<file path="config.mk">
export PLATFORM = asap7
export DESIGN_NAME = bram_rmw_port
export DESIGN_NICKNAME = d
export VERILOG_FILES = /design/src/rtl/bram_rmw_pkg.sv /design/src/rtl/bram_rmw_port.sv
export SDC_FILE = /design/constraint.sdc
export NUM_CORES = 1
export LEC_CHECK = 0
export BUFFER_PORTS_ARGS = -buffer_cell BUFx2_ASAP7_75t_R
export CAP_MARGIN = 10
export CORE_UTILIZATION = 46
export CORNER = BC
export CTS_BUF_LIST = BUFx2_ASAP7_75t_R
export DETAILED_ROUTE_END_ITERATION = 10
export PLACE_DENSITY = 0.85
export SLEW_MARGIN = 20
export SYNTH_ARGS = -nofsm -noshare
export SYNTH_HDL_FRONTEND = slang
export SYNTH_SLANG_ARGS = --single-unit
</file>
<file path="constraint.sdc">
# times in ps, capacitances in fF
create_clock -name CLK -period 195 [get_ports CLK]
set_input_delay 9.75 -clock CLK [delete_from_list [all_inputs] [get_ports CLK]]
set_output_delay 9.75 -clock CLK [all_outputs]
set_load 2 [all_outputs]
</file>
<file path="src/rtl/bram_rmw_pkg.sv">
// Shared types for the BRAM read-modify-write port: FSM state encoding,
// default geometry and the write-mask classifier.
package bram_rmw_pkg;

  localparam int DEF_ADDR_W = 10;
  localparam int DEF_DATA_W = 16;

  typedef enum logic [1:0] {
    ST_CLEAR = 2'd0,
    ST_IDLE  = 2'd1,
    ST_MERGE = 2'd2
  } state_t;

  typedef enum logic [1:0] {
    MASK_NONE = 2'd0,
    MASK_FULL = 2'd1,
    MASK_PART = 2'd2
  } mask_class_t;

  // Callers pass the AND- and OR-reduction of the mask so this stays width-agnostic.
  function automatic mask_class_t classify_mask(input logic all_ones, input logic any_ones);
    mask_class_t cls;
    if (all_ones)
      cls = MASK_FULL;
    else if (!any_ones)
      cls = MASK_NONE;
    else
      cls = MASK_PART;
    return cls;
  endfunction

endpackage

</file>
<file path="src/rtl/bram_rmw_port.sv">
// One-port request front-end for a dual-port BRAM whose write mask is ignored:
// partial writes become read-then-merge, with an optional post-reset clear sweep.
//
// state    | meaning
// ST_CLEAR | writing CLEAR_VALUE to address cnt, requests blocked
// ST_IDLE  | accepting reads, full writes, empty writes, starting partial writes
// ST_MERGE | old word on MEM_Q, writing merged word to latched address
module bram_rmw_port
  import bram_rmw_pkg::*;
#(
  parameter int                ADDR_W         = DEF_ADDR_W,
  parameter int                DATA_W         = DEF_DATA_W,
  parameter bit                CLEAR_ON_RESET = 1'b0,
  parameter logic [DATA_W-1:0] CLEAR_VALUE    = '0
) (
  input  logic              CLK,
  input  logic              RSTN,
  input  logic              REQ_VALID,
  output logic              REQ_READY,
  input  logic              REQ_WE,
  input  logic [ADDR_W-1:0] REQ_ADDR,
  input  logic [DATA_W-1:0] REQ_WDATA,
  input  logic [DATA_W-1:0] REQ_WMASK,
  output logic              RSP_VALID,
  output logic [DATA_W-1:0] RSP_RDATA,
  output logic              CLEAR_DONE,
  output logic [ADDR_W-1:0] MEM_A,
  output logic [DATA_W-1:0] MEM_D,
  output logic              MEM_WE,
  output logic              MEM_CE,
  input  logic [DATA_W-1:0] MEM_Q
);

  localparam logic [ADDR_W:0] CNT_LAST = (ADDR_W+1)'((1 << ADDR_W) - 1);

  state_t            state;
  logic [ADDR_W:0]   cnt;
  logic [ADDR_W-1:0] lat_addr;
  logic [DATA_W-1:0] lat_wdata;
  logic [DATA_W-1:0] lat_mask;
  logic              ready_q;
  logic              rsp_valid_q;
  logic              clear_done_q;

  logic              accept;
  mask_class_t       req_class;

  logic              mem_ce_c;
  logic              mem_we_c;
  logic [ADDR_W-1:0] mem_a_c;
  logic [DATA_W-1:0] mem_d_c;

  assign accept    = REQ_VALID && ready_q;
  assign req_class = classify_mask(&REQ_WMASK, |REQ_WMASK);

  // Gated by RSTN so the port is quiet while reset is held, even in ST_CLEAR.
  always_comb begin
    mem_ce_c = 1'b0;
    mem_we_c = 1'b0;
    mem_a_c  = '0;
    mem_d_c  = '0;
    if (RSTN) begin
      case (state)
        ST_CLEAR: begin
          mem_ce_c = 1'b1;
          mem_we_c = 1'b1;
          mem_a_c  = cnt[ADDR_W-1:0];
          mem_d_c  = CLEAR_VALUE;
        end
        ST_IDLE: begin
          if (accept) begin
            mem_a_c = REQ_ADDR;
            if (!REQ_WE) begin
              mem_ce_c = 1'b1;
            end else begin
              case (req_class)
                MASK_FULL: begin
                  mem_ce_c = 1'b1;
                  mem_we_c = 1'b1;
                  mem_d_c  = REQ_WDATA;
                end
                MASK_PART: mem_ce_c = 1'b1;
                default:   mem_ce_c = 1'b0;
              endcase
            end
          end
        end
        ST_MERGE: begin
          mem_ce_c = 1'b1;
          mem_we_c = 1'b1;
          mem_a_c  = lat_addr;
          mem_d_c  = (MEM_Q & ~lat_mask) | (lat_wdata & lat_mask);
        end
        default: mem_ce_c = 1'b0;
      endcase
    end
  end

  always_ff @(posedge CLK or negedge RSTN) begin
    if (!RSTN) begin
      state        <= CLEAR_ON_RESET ? ST_CLEAR : ST_IDLE;
      cnt          <= '0;
      lat_addr     <= '0;
      lat_wdata    <= '0;
      lat_mask     <= '0;
      ready_q      <= 1'b0;
      rsp_valid_q  <= 1'b0;
      clear_done_q <= ~CLEAR_ON_RESET;
    end else begin
      rsp_valid_q <= 1'b0;
      case (state)
        ST_CLEAR: begin
          cnt <= cnt + 1'b1;
          if (cnt == CNT_LAST) begin
            state        <= ST_IDLE;
            clear_done_q <= 1'b1;
            ready_q      <= 1'b1;
          end
        end
        ST_IDLE: begin
          ready_q <= 1'b1;
          if (accept) begin
            if (!REQ_WE) begin
              rsp_valid_q <= 1'b1;
            end else if (req_class == MASK_PART) begin
              lat_addr  <= REQ_ADDR;
              lat_wdata <= REQ_WDATA;
              lat_mask  <= REQ_WMASK;
              state     <= ST_MERGE;
              ready_q   <= 1'b0;
            end
          end
        end
        ST_MERGE: begin
          state   <= ST_IDLE;
          ready_q <= 1'b1;
        end
        default: begin
          state   <= ST_IDLE;
          ready_q <= 1'b0;
        end
      endcase
    end
  end

  assign REQ_READY  = ready_q;
  assign RSP_VALID  = rsp_valid_q;
  assign RSP_RDATA  = MEM_Q;
  assign CLEAR_DONE = clear_done_q;
  assign MEM_CE     = mem_ce_c;
  assign MEM_WE     = mem_we_c;
  assign MEM_A      = mem_a_c;
  assign MEM_D      = mem_d_c;

endmodule
</file>
# == After elaboration in Yosys (flattened, before gate mapping) ==
# Index checks and enable logic that the tools add are counted.
# word_totals
ff_bits,57
output_inout_bits,47
# classes
addsub,1
eq_ne,9
muxes,33
bitwise_logic,4
reduce_logical,8
# op_table
op,n
2-to-1 mux 16 bit,4
AND 16 bit,2
one-hot mux 16 bit (2 select lines),1
one-hot mux 10 bit (3 select lines),1
2-to-1 mux 10 bit,2
inverter 16 bit,1
bitwise OR 16 bit,1
AND reduction 16 bit,1
OR reduction 16 bit,1
2-to-1 mux 1 bit,15
2-to-1 mux 2 bit,6
adder 11 x 1 -> 11 bit (second input constant),1
== test 11 x 10 -> 1 bit (second input constant),1
!= test 2 bit (second input constant),4
AND reduction 4 bit,2
== test 2 x 1 -> 1 bit (second input constant),2
== test 2 bit (second input constant),2
one-hot mux 1 bit (2 select lines),2
one-hot mux 2 bit (2 select lines),1
OR reduction 2 bit,2
one-hot mux 1 bit (3 select lines),1
logical NOT 2 bit,1
logical AND 1 bit,1

# == Logic depth before layout (Yosys ltp) ==
# Gate-level depths: netlist of run 1.
# depth
depth_word,10
mapped_depth,7
ltp_nobuf,6

# == Worst setup path before layout of run 1 ==
# No wires, ideal clock.
# synth_path
kind,register to output
start,register state[0]
end,output MEM_D[10]
t_arrival_ps,184.9
setup_slack_ps,0.3
path_stages_with_launch,7
n_path_buf,1
cell_sequence,DFFASRHQNx1 -> INVx1 -> AND5x2 -> AND5x2 -> BUFx3 -> AO32x1 -> AND2x2
# synth_between
elab_chain_cells,3
elab_cells_between_ends,4
cone_classes,eq/ne: 2; mux: 2
# synth_rtl
item,line,source
from (decl),bram_rmw_port.sv:36,state_t state;
from (signal assigned),bram_rmw_port.sv:101,state <= CLEAR_ON_RESET ? ST_CLEAR : ST_IDLE;
== test 2 bit or == test 2 x 1 -> 1 bit (tied branches),bram_rmw_port.sv:63,case (state)
one-hot mux 16 bit (2 select lines) (*),bram_rmw_port.sv:63,
2-to-1 mux 16 bit (*),bram_rmw_port.sv:62,if (RSTN) begin
to (decl),bram_rmw_port.sv:28,"output logic [DATA_W-1:0] MEM_D,"
# Mark *: on every way between the ends. The rest lies on a longest branch, timed or not.

# == Final worst setup path of run 1 ==
# layout_path
start,register ready_q (netlist: REQ_READY)
end,output MEM_D[13]
# layout_between
elab_chain_cells,4
# layout_rtl
item,line,source
from (decl),bram_rmw_port.sv:41,logic ready_q;
from (signal assigned),bram_rmw_port.sv:106,ready_q <= 1'b0;
from (signal assigned),bram_rmw_port.sv:117,ready_q <= 1'b1;
from (signal assigned),bram_rmw_port.sv:121,ready_q <= 1'b1;
logical AND 1 bit,bram_rmw_port.sv:53,assign accept = REQ_VALID && ready_q;
2-to-1 mux 16 bit,bram_rmw_port.sv:71,if (accept) begin
one-hot mux 16 bit (2 select lines),bram_rmw_port.sv:63,
2-to-1 mux 16 bit,bram_rmw_port.sv:62,
# Every way passes these cells.

==> results of run 1 <==
==> cells in the mapped netlist, types with 5 or more instances <==
master                   count
AND2x2_ASAP7_75t_R          46
AND3x1_ASAP7_75t_R          44
AND4x1_ASAP7_75t_R           5
AO21x1_ASAP7_75t_R          68
AO32x1_ASAP7_75t_R          17
BUFx2_ASAP7_75t_R           39
DFFASRHQNx1_ASAP7_75t_R     57
INVx1_ASAP7_75t_R           48
NAND2x1_ASAP7_75t_R         12
NOR2x1_ASAP7_75t_R           5
OA211x2_ASAP7_75t_R         10
OR4x1_ASAP7_75t_R            7
XOR2x2_ASAP7_75t_R           7
==> placed cells by master (no fill, tap or decap) <==
master                   netlist  routed
BUFx3_ASAP7_75t_R              2      59
AND2x2_ASAP7_75t_R            46      46
AOI21x1_ASAP7_75t_R            2       2
OR5x1_ASAP7_75t_R              2       2
BUFx4_ASAP7_75t_R              0       1
AO32x1_ASAP7_75t_R            17      17
NOR2x1_ASAP7_75t_R             5       5
AND3x4_ASAP7_75t_R             0       1
AND3x1_ASAP7_75t_R            44      43
BUFx4f_ASAP7_75t_R             0       1
AO21x1_ASAP7_75t_R            68      68
OA21x2_ASAP7_75t_R             3       3
OR3x1_ASAP7_75t_R              3       3
BUFx12f_ASAP7_75t_R            0       2
XNOR2x2_ASAP7_75t_R            2       2
AND2x4_ASAP7_75t_R             0       1
NAND2x1_ASAP7_75t_R           12      11
OR2x2_ASAP7_75t_R              1       1
OA211x2_ASAP7_75t_R           10      10
XOR2x2_ASAP7_75t_R             7       7
AND5x2_ASAP7_75t_R             2       4
BUFx6f_ASAP7_75t_R             1       6
INVx1_ASAP7_75t_R             48      47
INVx2_ASAP7_75t_R              1       6
BUFx2_ASAP7_75t_R             39     178
INVx3_ASAP7_75t_R              0       1
TIEHIx1_ASAP7_75t_R            1      58
NAND2x2_ASAP7_75t_R            1       2
DFFASRHQNx1_ASAP7_75t_R       57      57
OAI21x1_ASAP7_75t_R            2       2
AND4x1_ASAP7_75t_R             5       5
OR4x1_ASAP7_75t_R              7       7
==> sequential cells by signal, summed over array words and instances, names as in the netlist <==
name and flops:
lat_mask 16, REQ_READY 1, state 2, lat_wdata 16, RSP_VALID 1, cnt 11
lat_addr 10
==> per-layer routing <==
metal	wire length, µm	share of wire (%)	up-vias
M1	-	-	1786
M2	414	27	2644
M3	790	51	610
M4	240	16	120
M5	93	6.0	0
M6	0	0	0
M7	0	0	-
==> final cells by class <==
class	instances	area (µm²)	share of cell area [%]
clock buffers	10	0.729	1.00
clock inverters	5	0.306	0.421
inverters	49	2.17	2.99
multi-input cells	242	24.1	33.2
flip-flops and latches	57	21.6	29.7
well taps	76	2.22	3.05
tie cells	58	2.54	3.49
repair buffers	237	19.0	26.2
==> critical path: stages, from the launching register on <==
cell	delay [ps]
DFFASRHQNx1_ASAP7_75t_R	48
INVx2_ASAP7_75t_R	12
AND5x2_ASAP7_75t_R	32
AND5x2_ASAP7_75t_R	35
AO32x1_ASAP7_75t_R	22
AND2x2_ASAP7_75t_R	16
BUFx3_ASAP7_75t_R	13
==> cell families (layout without fill, tap and decap cells) <==
group / Yosys count / in the layout / synth area share (%)
buffers and inverters: 91 / 301 / 10.6
other: 1 / 58 / 0.0872
DFF: 57 / 57 / 43.1
and+or+nand+nor: 128 / 131 / 23.7
xor gates and xnor gates: 9 / 9 / 2.88
AOI/OAI and AO/OA: 102 / 102 / 19.7
==> report_power, final <==
| group | total, W | leakage, nW | internal (W) | switching [W] |
|---|---|---|---|---|
| clock network | 0.000243 | 0.614 | 0.0000766 | 0.000166 |
| logic | 0.00118 | 33.8 | 0.000633 | 0.000545 |
| registers | 0.000772 | 6.42 | 0.000683 | 0.0000894 |
==> timing repair <==
action / 4_1_cts / 5_1_grt
setup buffers: 7 / 3
gates cloned: 6 / 3
endpoints found under the hold margin: 54 / 0
setup endpoints to repair: 29 / 73
pin swaps: 20 / 2
resized for setup: 47 / 5
hold buffers: 88 / 0
==> per-stage QoR <==
step,worst slack (ps),power [W],setup TNS (ps),cell area [µm²],hold slack [ps]
after floorplan,0.345,0.00155,0,52.7,-16.0
after global placement,5.46,0.00176,0,62.2,20.0
after detailed placement,1.78,0.00178,0,62.2,19.9
after CTS,-36.1,0.00212,-780,72.0,0.862
after global routing,-48.4,0.00225,-1033,72.7,0.0898
final,-40.9,0.00219,-828,72.7,0.619
==> worst max-delay path by stage <==
| stage | from | end | cells past startpoint |
|---|---|---|---|
| 4_1_cts | state[0] | MEM_D[1] | 6 |
| 5_1_grt | REQ_READY | MEM_D[13] | 6 |
| 3_3_place_gp | state[0] | MEM_D[5] | 6 |
| 6_report | REQ_READY | MEM_D[13] | 6 |
| 2_1_floorplan | state[0] | MEM_D[10] | 6 |
| 3_5_place_dp | state[0] | MEM_D[7] | 6 |
==> run summary, run 1 <==
The slew at the pin closest to its max-slew limit came out at 87.5 ps. The run finished, with violations left. The residual DRC count came out at 0. The cell type contributing the most total cell area after synthesis is DFFASRHQNx1_ASAP7_75t_R.

The proportion of layout cells with a drive suffix above 1 is 50.3%. The die span in x is 12.4 µm. Global routing consumed, on the M4 layer, 3.29% of the routing resources.

After detailed routing, the total wire length is 1540 µm. The routability-driven placement congestion ratio is 0.571. Headroom to the max-slew limit came out at 72.6%. The final layout net count came out at 716. The via count is 5,160. The count of input and output buffers is 107. The post-detailed-placement half-perimeter wirelength is 892 µm. The floorplan row count is 38. The min-delay analysis places its worst path in the category input pin to asynchronous set/reset pin. The finished layout holds 734 standard cells, fillers aside. CTS placed an instance of BUFx2_ASAP7_75t_R at the clock tree root. The wire length of the first global-routing pass came out at 2370 µm. The required time of the critical path is 185 ps. The max-cap violation count came out at 0. In the post-route analysis, the smallest setup slack over all paths is -40.9 ps. The number of diodes is 0. The insertion delay to the later sink of the worst-skew pair is 45 ps. The number of placed cells counting well taps came out at 614.

The flop and latch count out of synthesis came out at 57. The analysis attributes to cell leakage a power of 40.9 nW. For this run, the leading register cell type out of synthesis is DFFASRHQNx1_ASAP7_75t_R. The detailed-router iteration count before antenna repair came out at 4. The post-synthesis to final-layout area growth is 44.9%. The layer flagged by global routing as most heavily used is M3. The number of nets still failing antenna checks after routing is 0. The worst register-to-register path begins at state[1]. The maximum operating frequency is 4240 MHz.

After the first detailed-routing iteration, the DRC count stood at 138. STA classifies the critical path startpoint as a flip-flop. In this run the biggest area consumer among cell types represents 43.1% of the synthesized area. The count of yosys warnings during synthesis is 1. From bottom edge to top edge, the die measures 12.4 µm. The maximum buffer depth of the clock tree came out at 2.

The endpoint of the worst register-to-register path is cnt[10]. The I/O pin count is 109. The post-route clock skew is 4.16 ps. The final-report max-slew violation count is 0. The hold violation total from the final report is 0. The setup-violating endpoint count in the final report is 28.

The top fanout value on the critical path came out at 8. The number of filler instances in the final layout is 449. The per-instance average area after synthesis is 0.129 µm². The power per unit of standard cell area is 30,200 nW/µm². The total track usage came out at 12.1%. In this run, CTS created clock tree buffers numbering 9. Entering global routing, the biggest net connects 44 pins.

The H-tree depth came out at 3. By area the synthesized netlist is led by DFFASRHQNx1_ASAP7_75t_R, AO21x1_ASAP7_75t_R, AND2x2_ASAP7_75t_R. The setup path with the least slack is of type flip-flop to output pin. The part of the cycle the worst path needs is 121%. The cell count after synthesis came out at 388. The register-to-register setup slack is 0.6 ps. TritonCTS built the clock tree. The final standard cell utilization of the core is 68.4%. Dividing the detail-routed via count by the number of cells gives 7.03. The logic depth of the worst register-to-register path came out at 6. After detailed routing, the average wire length per cell comes to 2.10 µm. The fraction of M3 tracks used by global routing came out at 25.9%.

The cell area that synthesis handed to floorplanning was 50.2 µm². The worst setup path is captured at an output pin. Global routing finished with a remaining overflow of 0.

The number of global-route vias before repair is 4,788. Data arrives at the worst endpoint at 226 ps. The final reports fail on setup timing. The CTS sink count is 57. Of all flip-flops after synthesis, the portion carrying an async set or reset was 100%. After clock tree synthesis, the clock-pin slew on the worst setup and hold paths is 23 ps. The M2 routing resource usage after global routing came out at 24.5%. Of the synthesized area, sequential elements account for 43.1%. Once the floorplan was initialized, standard cells occupied 47.2% of the core. Counting I/O delays and the setup requirement, the final critical path takes 236 ps.

Setup repair after global routing could not meet its margin everywhere. The floorplan step defined a die boundary enclosing 155 µm². The placeable core region is 106 µm².

The count of unique library cells instantiated by Yosys is 26. The largest vdd supply drop is 11.3 mV.
Note: power is estimated with default switching activity, not from simulation.
==> run 2, diff against run 1 <==
--- a/config.mk
+++ b/config.mk
@@ -7,11 +7,13 @@
 export LEC_CHECK = 0
 export BUFFER_PORTS_ARGS = -buffer_cell BUFx2_ASAP7_75t_R
 export CAP_MARGIN = 10
-export CORE_UTILIZATION = 46
+export CELL_PAD_IN_SITES_DETAIL_PLACEMENT = 2
+export CELL_PAD_IN_SITES_GLOBAL_PLACEMENT = 2
+export CORE_UTILIZATION = 31
 export CORNER = BC
 export CTS_BUF_LIST = BUFx2_ASAP7_75t_R
 export DETAILED_ROUTE_END_ITERATION = 10
-export PLACE_DENSITY = 0.85
+export PLACE_DENSITY = 0.9
 export SLEW_MARGIN = 20
 export SYNTH_ARGS = -nofsm -noshare
 export SYNTH_HDL_FRONTEND = slang
==> run summary, run 2 (synthesized netlist as in run 1, its figures left out) <==
Relative to the synthesized area, the layout overhead comes to 53.1%. The remaining max-slew budget at the tightest pin came to 80.9% (+8.3 points). The overall routed net length came out at 2500 µm (+62%). The required time of the critical path came out at 185 ps (about the same). The total track usage came out at 11.7% (-0.42 points). The top cell types in the final layout, fill and taps aside, are BUFx2_ASAP7_75t_R, AO21x1_ASAP7_75t_R, BUFx3_ASAP7_75t_R. The logic depth of the worst register-to-register path is 8 (+2). The leftover overflow at the end of global routing came to 0 (unchanged). The residual DRC count was 0 (unchanged). The count of input and output buffers came out at 107 (unchanged). The power per unit of standard cell area was 32,000 nW/µm² (+5.9%). The floorplan die area is 217 µm² (+40%). The max-cap violation count came out at 0 (unchanged).

The number of filler instances in the final layout was 1,085 (+140%). The register-to-register setup slack is -32 ps (-32 ps). The critical path is of the flip-flop to output pin type. The type of destination of the critical path is an output pin. The total area of sequential cells is 21.6 µm² (unchanged). The cell type group with the largest total delay on the critical path is simple AND/OR/NAND/NOR gates. The post-route M2 wirelength is 824 µm (+99%). The largest vdd supply drop is 5.90 mV (-48%). The post-detailed-placement half-perimeter wirelength is 1100 µm (+23%). The via count was 5,544 (+7.4%). The post-route clock skew came out at 4.35 ps (+0.188 ps). The initial cell density of the core is 31.8% (-15 points). The total internal power was 0.00150 W (+7.4%).

The maximum operating frequency came out at 4130 MHz (-2.6%). Counting instances, the worst hold path has a depth of 5. The average wire per standard cell is 3.24 µm (+55%).

The final-report max-slew violation count is 0 (unchanged). The path with the worst hold slack has its endpoint at lat_wdata[7]. The cell sitting at the root of the clock tree is a BUFx2_ASAP7_75t_R. The minimum clock period after layout is 242 ps (+6.36 ps). The leakage dissipation came out at 45.9 nW (+12%).

The worst setup path is launched from a flip-flop. Setup repair after global routing could not meet its margin everywhere. The top fanout value on the critical path is 8 (unchanged). The longest individual stage delay on the worst path is 49 ps (about the same). The per-cell via count in the routed design is 7.21 (+2.6%). The source of the worst hold timing path is REQ_WDATA[7]. The sum of M3 wire segment lengths after detailed routing came out at 1300 µm (+64%).

The setup-violating endpoint count in the final report is 80 (+190%). The hold violation total from the final report came out at 0 (unchanged). The proportion of layout cells with a drive suffix above 1 is 52.7% (+2.4 points).

The routability-driven placement congestion ratio is 0.536 (-6.1%). The H-tree depth came out at 3 (unchanged). The wire length of the first global-routing pass came out at 3040 µm (+29%). The tightest min-delay check is of the input pin to flip-flop type. The buffering stage count on the worst path with inverters included is 2 (unchanged). In the final layout, the registers with the most flip-flops are lat_mask x16, lat_wdata x16, cnt x11. The least setup slack across all paths after layout is -47.3 ps (-6.36 ps). The insertion delay to the later sink of the worst-skew pair is 47 ps (+2 ps). The number of cells in the finished layout apart from fillers is 769 (+4.8%). The worst-case hold slack is 6.05 ps (+5.43 ps). The overall power after layout is 0.00245 W (+12%). The signal on the critical path passes through INVx2 > AND5x2 > AND5x2 > AO32x1 > AND2x2 > BUFx3. The chip height is 14.7 µm (+18%). The detailed-router iteration count before antenna repair is 4 (unchanged). The floorplan row count is 46 (+21%).

In this design, the critical path's most frequently occurring cell is AND5x2_ASAP7_75t_R. The proportion of power drawn by combinational gates was 56.4% (+2.7 points). The portion of total power attributed to sequential cells is 32.6% (-2.6 points). The worst endpoint data arrival time came out at 233 ps (+6 ps). The total negative slack is -1675 ps (-847 ps). The number of placed cells counting well taps came out at 629 (+2.4%). The endpoint identified for the worst register-to-register timing path is cnt[6]. The number of global-route vias before repair came to 5,125 (+7.0%). The wire length on M4 is 252 µm (+5.0%). The placeable core region is 158 µm² (+48%). The maximum buffer depth of the clock tree came out at 2 (unchanged). The clock tree from TritonCTS is done. The number of nets still failing antenna checks after routing is 0 (unchanged). The switching part of the total came to 39.0% (+2.5 points). The maximum number of pins on one net before global-route repair came out at 44 (unchanged). The switching power is 0.000958 W (+20%). The part of the cycle the worst path needs is 124% (+3.3 points). The slowest stage of the critical path is the DFFASRHQNx1_ASAP7_75t_R cell. The CTS sink count came to 57 (unchanged). The I/O pin count came out at 109 (unchanged).

The clock transition at the registers of the reported paths is 30 ps (+8 ps). The library cell used most frequently in the layout, excluding fill and tap cells, is BUFx2_ASAP7_75t_R. The clock share of power came out at 11.0% (about the same). The run finished, with violations left. The DRC marker count from the first detailed-route iteration is 163 (+18%). The die span in x is 14.7 µm (+18%). The final reports fail on setup timing. In this run the critical register-to-register path is launched from state[1]. The total CTS buffers came out at 9 (unchanged). The final layout net count is 734 (+2.5%). The number of diodes was 0 (unchanged). The slew at the pin closest to its max-slew limit came out at 61.0 ps (-26.5 ps). The footprint of the multi-input gates is 24.4 µm² (+1.0%).
==> run 2: layer usage <==
metal	track usage, %	part of all wire (%)	up-vias
M3	25.8	52	470
M5	3.76	4.8	0
M4	3.30	10	109
M2	23.5	33	3142
M7	0	0	-
M6	0	0	0
M1	-	-	1823
==> run 2: cell type report <==
| cell class | instances | share of cell area (%) |
|---|---|---|
| Multi-Input combinational cell | 242 | 31.7 |
| Timing Repair Buffer | 255 | 29.0 |
| Sequential cell | 57 | 28.1 |
| Tap cell | 92 | 3.49 |
| Tie cell | 58 | 3.30 |
| Inverter | 49 | 2.88 |
| Clock buffer | 11 | 1.04 |
| Clock inverter | 5 | 0.399 |
==> run 2: power by group through the flow <==
stage                     clock, W  sequential [W]  combinational (W)
after CTS                 0.000249        0.000775            0.00114
after global routing      0.000280        0.000806            0.00142
after global placement           0        0.000781           0.000984
after floorplan                  0        0.000796           0.000756
after detailed placement         0        0.000788            0.00101
final                     0.000270        0.000801            0.00138
==> run 2: how the worst max path moves through the flow <==
stage / startpoint / end / depth (start not counted)
finish: REQ_READY / MEM_D[6] / 6
global route: REQ_READY / MEM_D[6] / 6
CTS: state[0] / MEM_D[1] / 6
detailed placement: state[1] / MEM_D[9] / 6
global placement: state[0] / MEM_D[1] / 6
floorplan: state[0] / MEM_D[10] / 6
==> run 2: repair_timing <==
| item | CTS | global route |
|---|---|---|
| cloned | 6 | 9 |
| setup buffers | 6 | 15 |
| hold buffers | 89 | 0 |
| endpoints found under the hold margin | 82 | 0 |
| setup endpoints to repair | 28 | 80 |
| resized for setup | 47 | 44 |
| pin swaps | 23 | 25 |
==> run 2: tightest hold or removal path: stages <==
cell and delay [ps]:
BUFx2_ASAP7_75t_R 10, BUFx2_ASAP7_75t_R 13, BUFx2_ASAP7_75t_R 13, AND3x1_ASAP7_75t_R 11, AO21x1_ASAP7_75t_R 13
==> run 2: metrics by stage <==
stage	utilization [%]	worst slack, ps	cell area (µm²)
finish	48.7	-47.3	76.8
global route	48.7	-54.5	76.8
detailed placement	39.7	0.182	62.5
CTS	46.1	-38.3	72.6
floorplan	-	0.345	52.7
global placement	39.7	4.94	62.5
==> run 3, diff against run 2 <==
--- a/config.mk
+++ b/config.mk
@@ -9,9 +9,11 @@
 export CAP_MARGIN = 10
 export CELL_PAD_IN_SITES_DETAIL_PLACEMENT = 2
 export CELL_PAD_IN_SITES_GLOBAL_PLACEMENT = 2
+export CORE_MARGIN = 1.2
 export CORE_UTILIZATION = 31
 export CORNER = BC
 export CTS_BUF_LIST = BUFx2_ASAP7_75t_R
+export CTS_CLUSTER_SIZE = 28
 export DETAILED_ROUTE_END_ITERATION = 10
 export PLACE_DENSITY = 0.9
 export SLEW_MARGIN = 20
==> run summary, run 3 (synthesized netlist as in run 1, its figures left out) <==
The critical path is of the flip-flop to output pin type. The max-cap violation count was 0 (unchanged). The final layout net count was 739 (+0.68%). The number of diodes was 0 (unchanged).

STA classifies the critical path endpoint as an output pin. The proportion of layout cells with a drive suffix above 1 was 53.5% (+0.79 points). The die span in x was 15.1 µm (+2.7%). The number of filler instances in the final layout is 1,067 (-1.7%). The insertion delay to the later sink of the worst-skew pair is 49 ps (+2 ps). The maximum buffer depth of the clock tree is 2 (unchanged).

The total track usage came out at 10.9% (-0.78 points). The clock transition at the registers of the reported paths is 27 ps (-3 ps). The power per unit of standard cell area is 31,900 nW/µm² (-0.17%). The placeable core region is 157 µm² (-0.43%). The worst endpoint data arrival time came out at 234 ps (about the same). The part of the cycle the worst path needs was 125% (+0.59 points). The wire length of the first global-routing pass came out at 3040 µm (about the same).

The top fanout value on the critical path was 8 (unchanged). The clock tree from TritonCTS is done. The routability-driven placement congestion ratio came to 0.550 (+2.6%). The cell sitting at the root of the clock tree is a BUFx2_ASAP7_75t_R. The total CTS buffers was 9 (unchanged). The via count came out at 5,543 (-0.018%). The final-report max-slew violation count is 0 (unchanged). The slew at the pin closest to its max-slew limit is 74.5 ps (+13.4 ps).

The chip height is 15.1 µm (+2.7%). The checks that failed: setup timing. The total area of sequential cells came out at 21.6 µm² (unchanged). The DRC marker count from the first detailed-route iteration came out at 181 (+11%). The maximum number of pins on one net before global-route repair was 50 (+14%). From synthesis to final layout, the design area changed by 55.3%. The register-to-register setup slack is -41 ps (-9 ps). The worst setup path is launched from a flip-flop. The floorplan die area is 229 µm² (+5.5%). In the final layout, the registers with the most flip-flops are lat_mask x16, lat_wdata x16, cnt x11. Setup repair after global routing could not meet its margin everywhere.

The number of nets still failing antenna checks after routing is 0 (unchanged). The initial cell density of the core is 32.0% (+0.14 points). The maximum operating frequency came out at 4110 MHz (-0.47%). The post-route clock skew was 5.82 ps (+1.47 ps). The CTS sink count was 57 (unchanged). The I/O pin count is 109 (unchanged).

The overall power after layout came to 0.00249 W (+1.3%). The H-tree depth came out at 3 (unchanged). The final standard cell utilization of the core is 49.6% (+0.91 points).

The hold violation total from the final report came to 0 (unchanged). The least setup slack across all paths after layout is -48.5 ps (-1.15 ps). The minimum clock period after layout came to 243 ps (+1.15 ps). Leaving out fill and tap cells, the most frequent cell in the layout is BUFx2_ASAP7_75t_R.

The number of global-route vias before repair came out at 5,096 (-0.57%). The largest vdd supply drop came to 5.52 mV (-6.5%). The total negative slack came out at -2048 ps (-373 ps). The post-detailed-placement half-perimeter wirelength came out at 1120 µm (+1.9%). The required time of the critical path is 185 ps (about the same). The overall routed net length came out at 2420 µm (-2.8%). The floorplan row count came out at 46 (unchanged). The count of input and output buffers is 107 (unchanged). The per-cell via count in the routed design came out at 7.16 (-0.66%). The detailed-router iteration count before antenna repair is 4 (unchanged). The remaining max-slew budget at the tightest pin is 76.7% (-4.2 points). The leftover overflow at the end of global routing is 0 (unchanged). The number of placed cells counting well taps was 629 (unchanged).

The number of cells in the finished layout apart from fillers came out at 774 (+0.65%). The setup-violating endpoint count in the final report came to 82 (+2.5%). The leakage dissipation came out at 47.3 nW (+3.0%). The footprint of the multi-input gates is 24.6 µm² (+0.96%).

Leaving out fill and tap cells, the most frequent cells in the layout are BUFx2_ASAP7_75t_R, AO21x1_ASAP7_75t_R, TIEHIx1_ASAP7_75t_R. The worst slack after detailed placement was -2.75 ps (-2.93 ps). The average wire per standard cell is 3.13 µm (-3.5%). The residual DRC count came out at 0 (unchanged). The flow ran to the end, but the final reports show violations.

In this run the worst hold path is classified as input pin to flip-flop.
run 3: cell types whose count changed in the layout (fill, tap and decap cells not counted), sizes merged:
| cell | delta |
|---|---|
| BUF | +5 |
run 3: layout make-up:
class / count / share of cell area (%)
Multi-Input combinational cell: 242 / 31.6
Timing Repair Buffer: 260 / 29.7
Sequential cell: 57 / 27.7
Tap cell: 92 / 3.44
Tie cell: 58 / 3.26
Inverter: 49 / 2.86
Clock buffer: 11 / 1.03
Clock inverter: 5 / 0.374
run 3: layer usage:
layer  routed length (µm)  GRT usage (%)
M2                    843           22.5
M3                   1270           23.8
M4                    202           2.23
M5                    111           4.07
M6                      0              0
M7                      0              0
run 3: power by group:
| part | internal, W | leakage (nW) | total [W] | switching [W] |
|---|---|---|---|---|
| Clock | 0.0000823 | 0.641 | 0.000265 | 0.000183 |
| Combinational | 0.000766 | 40.2 | 0.00142 | 0.000657 |
| Sequential | 0.000683 | 6.42 | 0.000797 | 0.000114 |
| Total | 0.00153 | 47.3 | 0.00249 | 0.000954 |
run 3: stage by stage:
stage,hold WS [ps],area [µm²]
2_1_floorplan,-16.0,52.7
3_3_place_gp,27.8,62.7
3_5_place_dp,27.1,62.7
4_1_cts,4.31,73.6
5_1_grt,2.38,77.9
6_report,4.89,77.9
run 3: timing repair:
item,in CTS,in global routing
pin swaps,40,60
setup buffers,8,18
cloned,6,11
hold endpoints to repair,101,0
hold buffers,90,0
resized for setup,55,51
setup endpoints to repair,29,80
run 3: worst paths after layout:
path,start,to,cells past startpoint
max,REQ_READY,MEM_D[5],6
min,REQ_WDATA[11],lat_wdata[11],5
max reg2reg,state[0],cnt[10],9
min reg2reg,lat_addr[6],lat_addr[6],2
max in group asynchronous,RSTN,state[0],5
min in group asynchronous,RSTN,cnt[5],5
run 3: critical path: stages (launching register included):
cell and delay [ps]:
DFFASRHQNx1_ASAP7_75t_R 51, INVx2_ASAP7_75t_R 11, AND5x2_ASAP7_75t_R 34, AND5x2_ASAP7_75t_R 35, AO32x1_ASAP7_75t_R 21, AND2x2_ASAP7_75t_R 15
BUFx3_ASAP7_75t_R 14
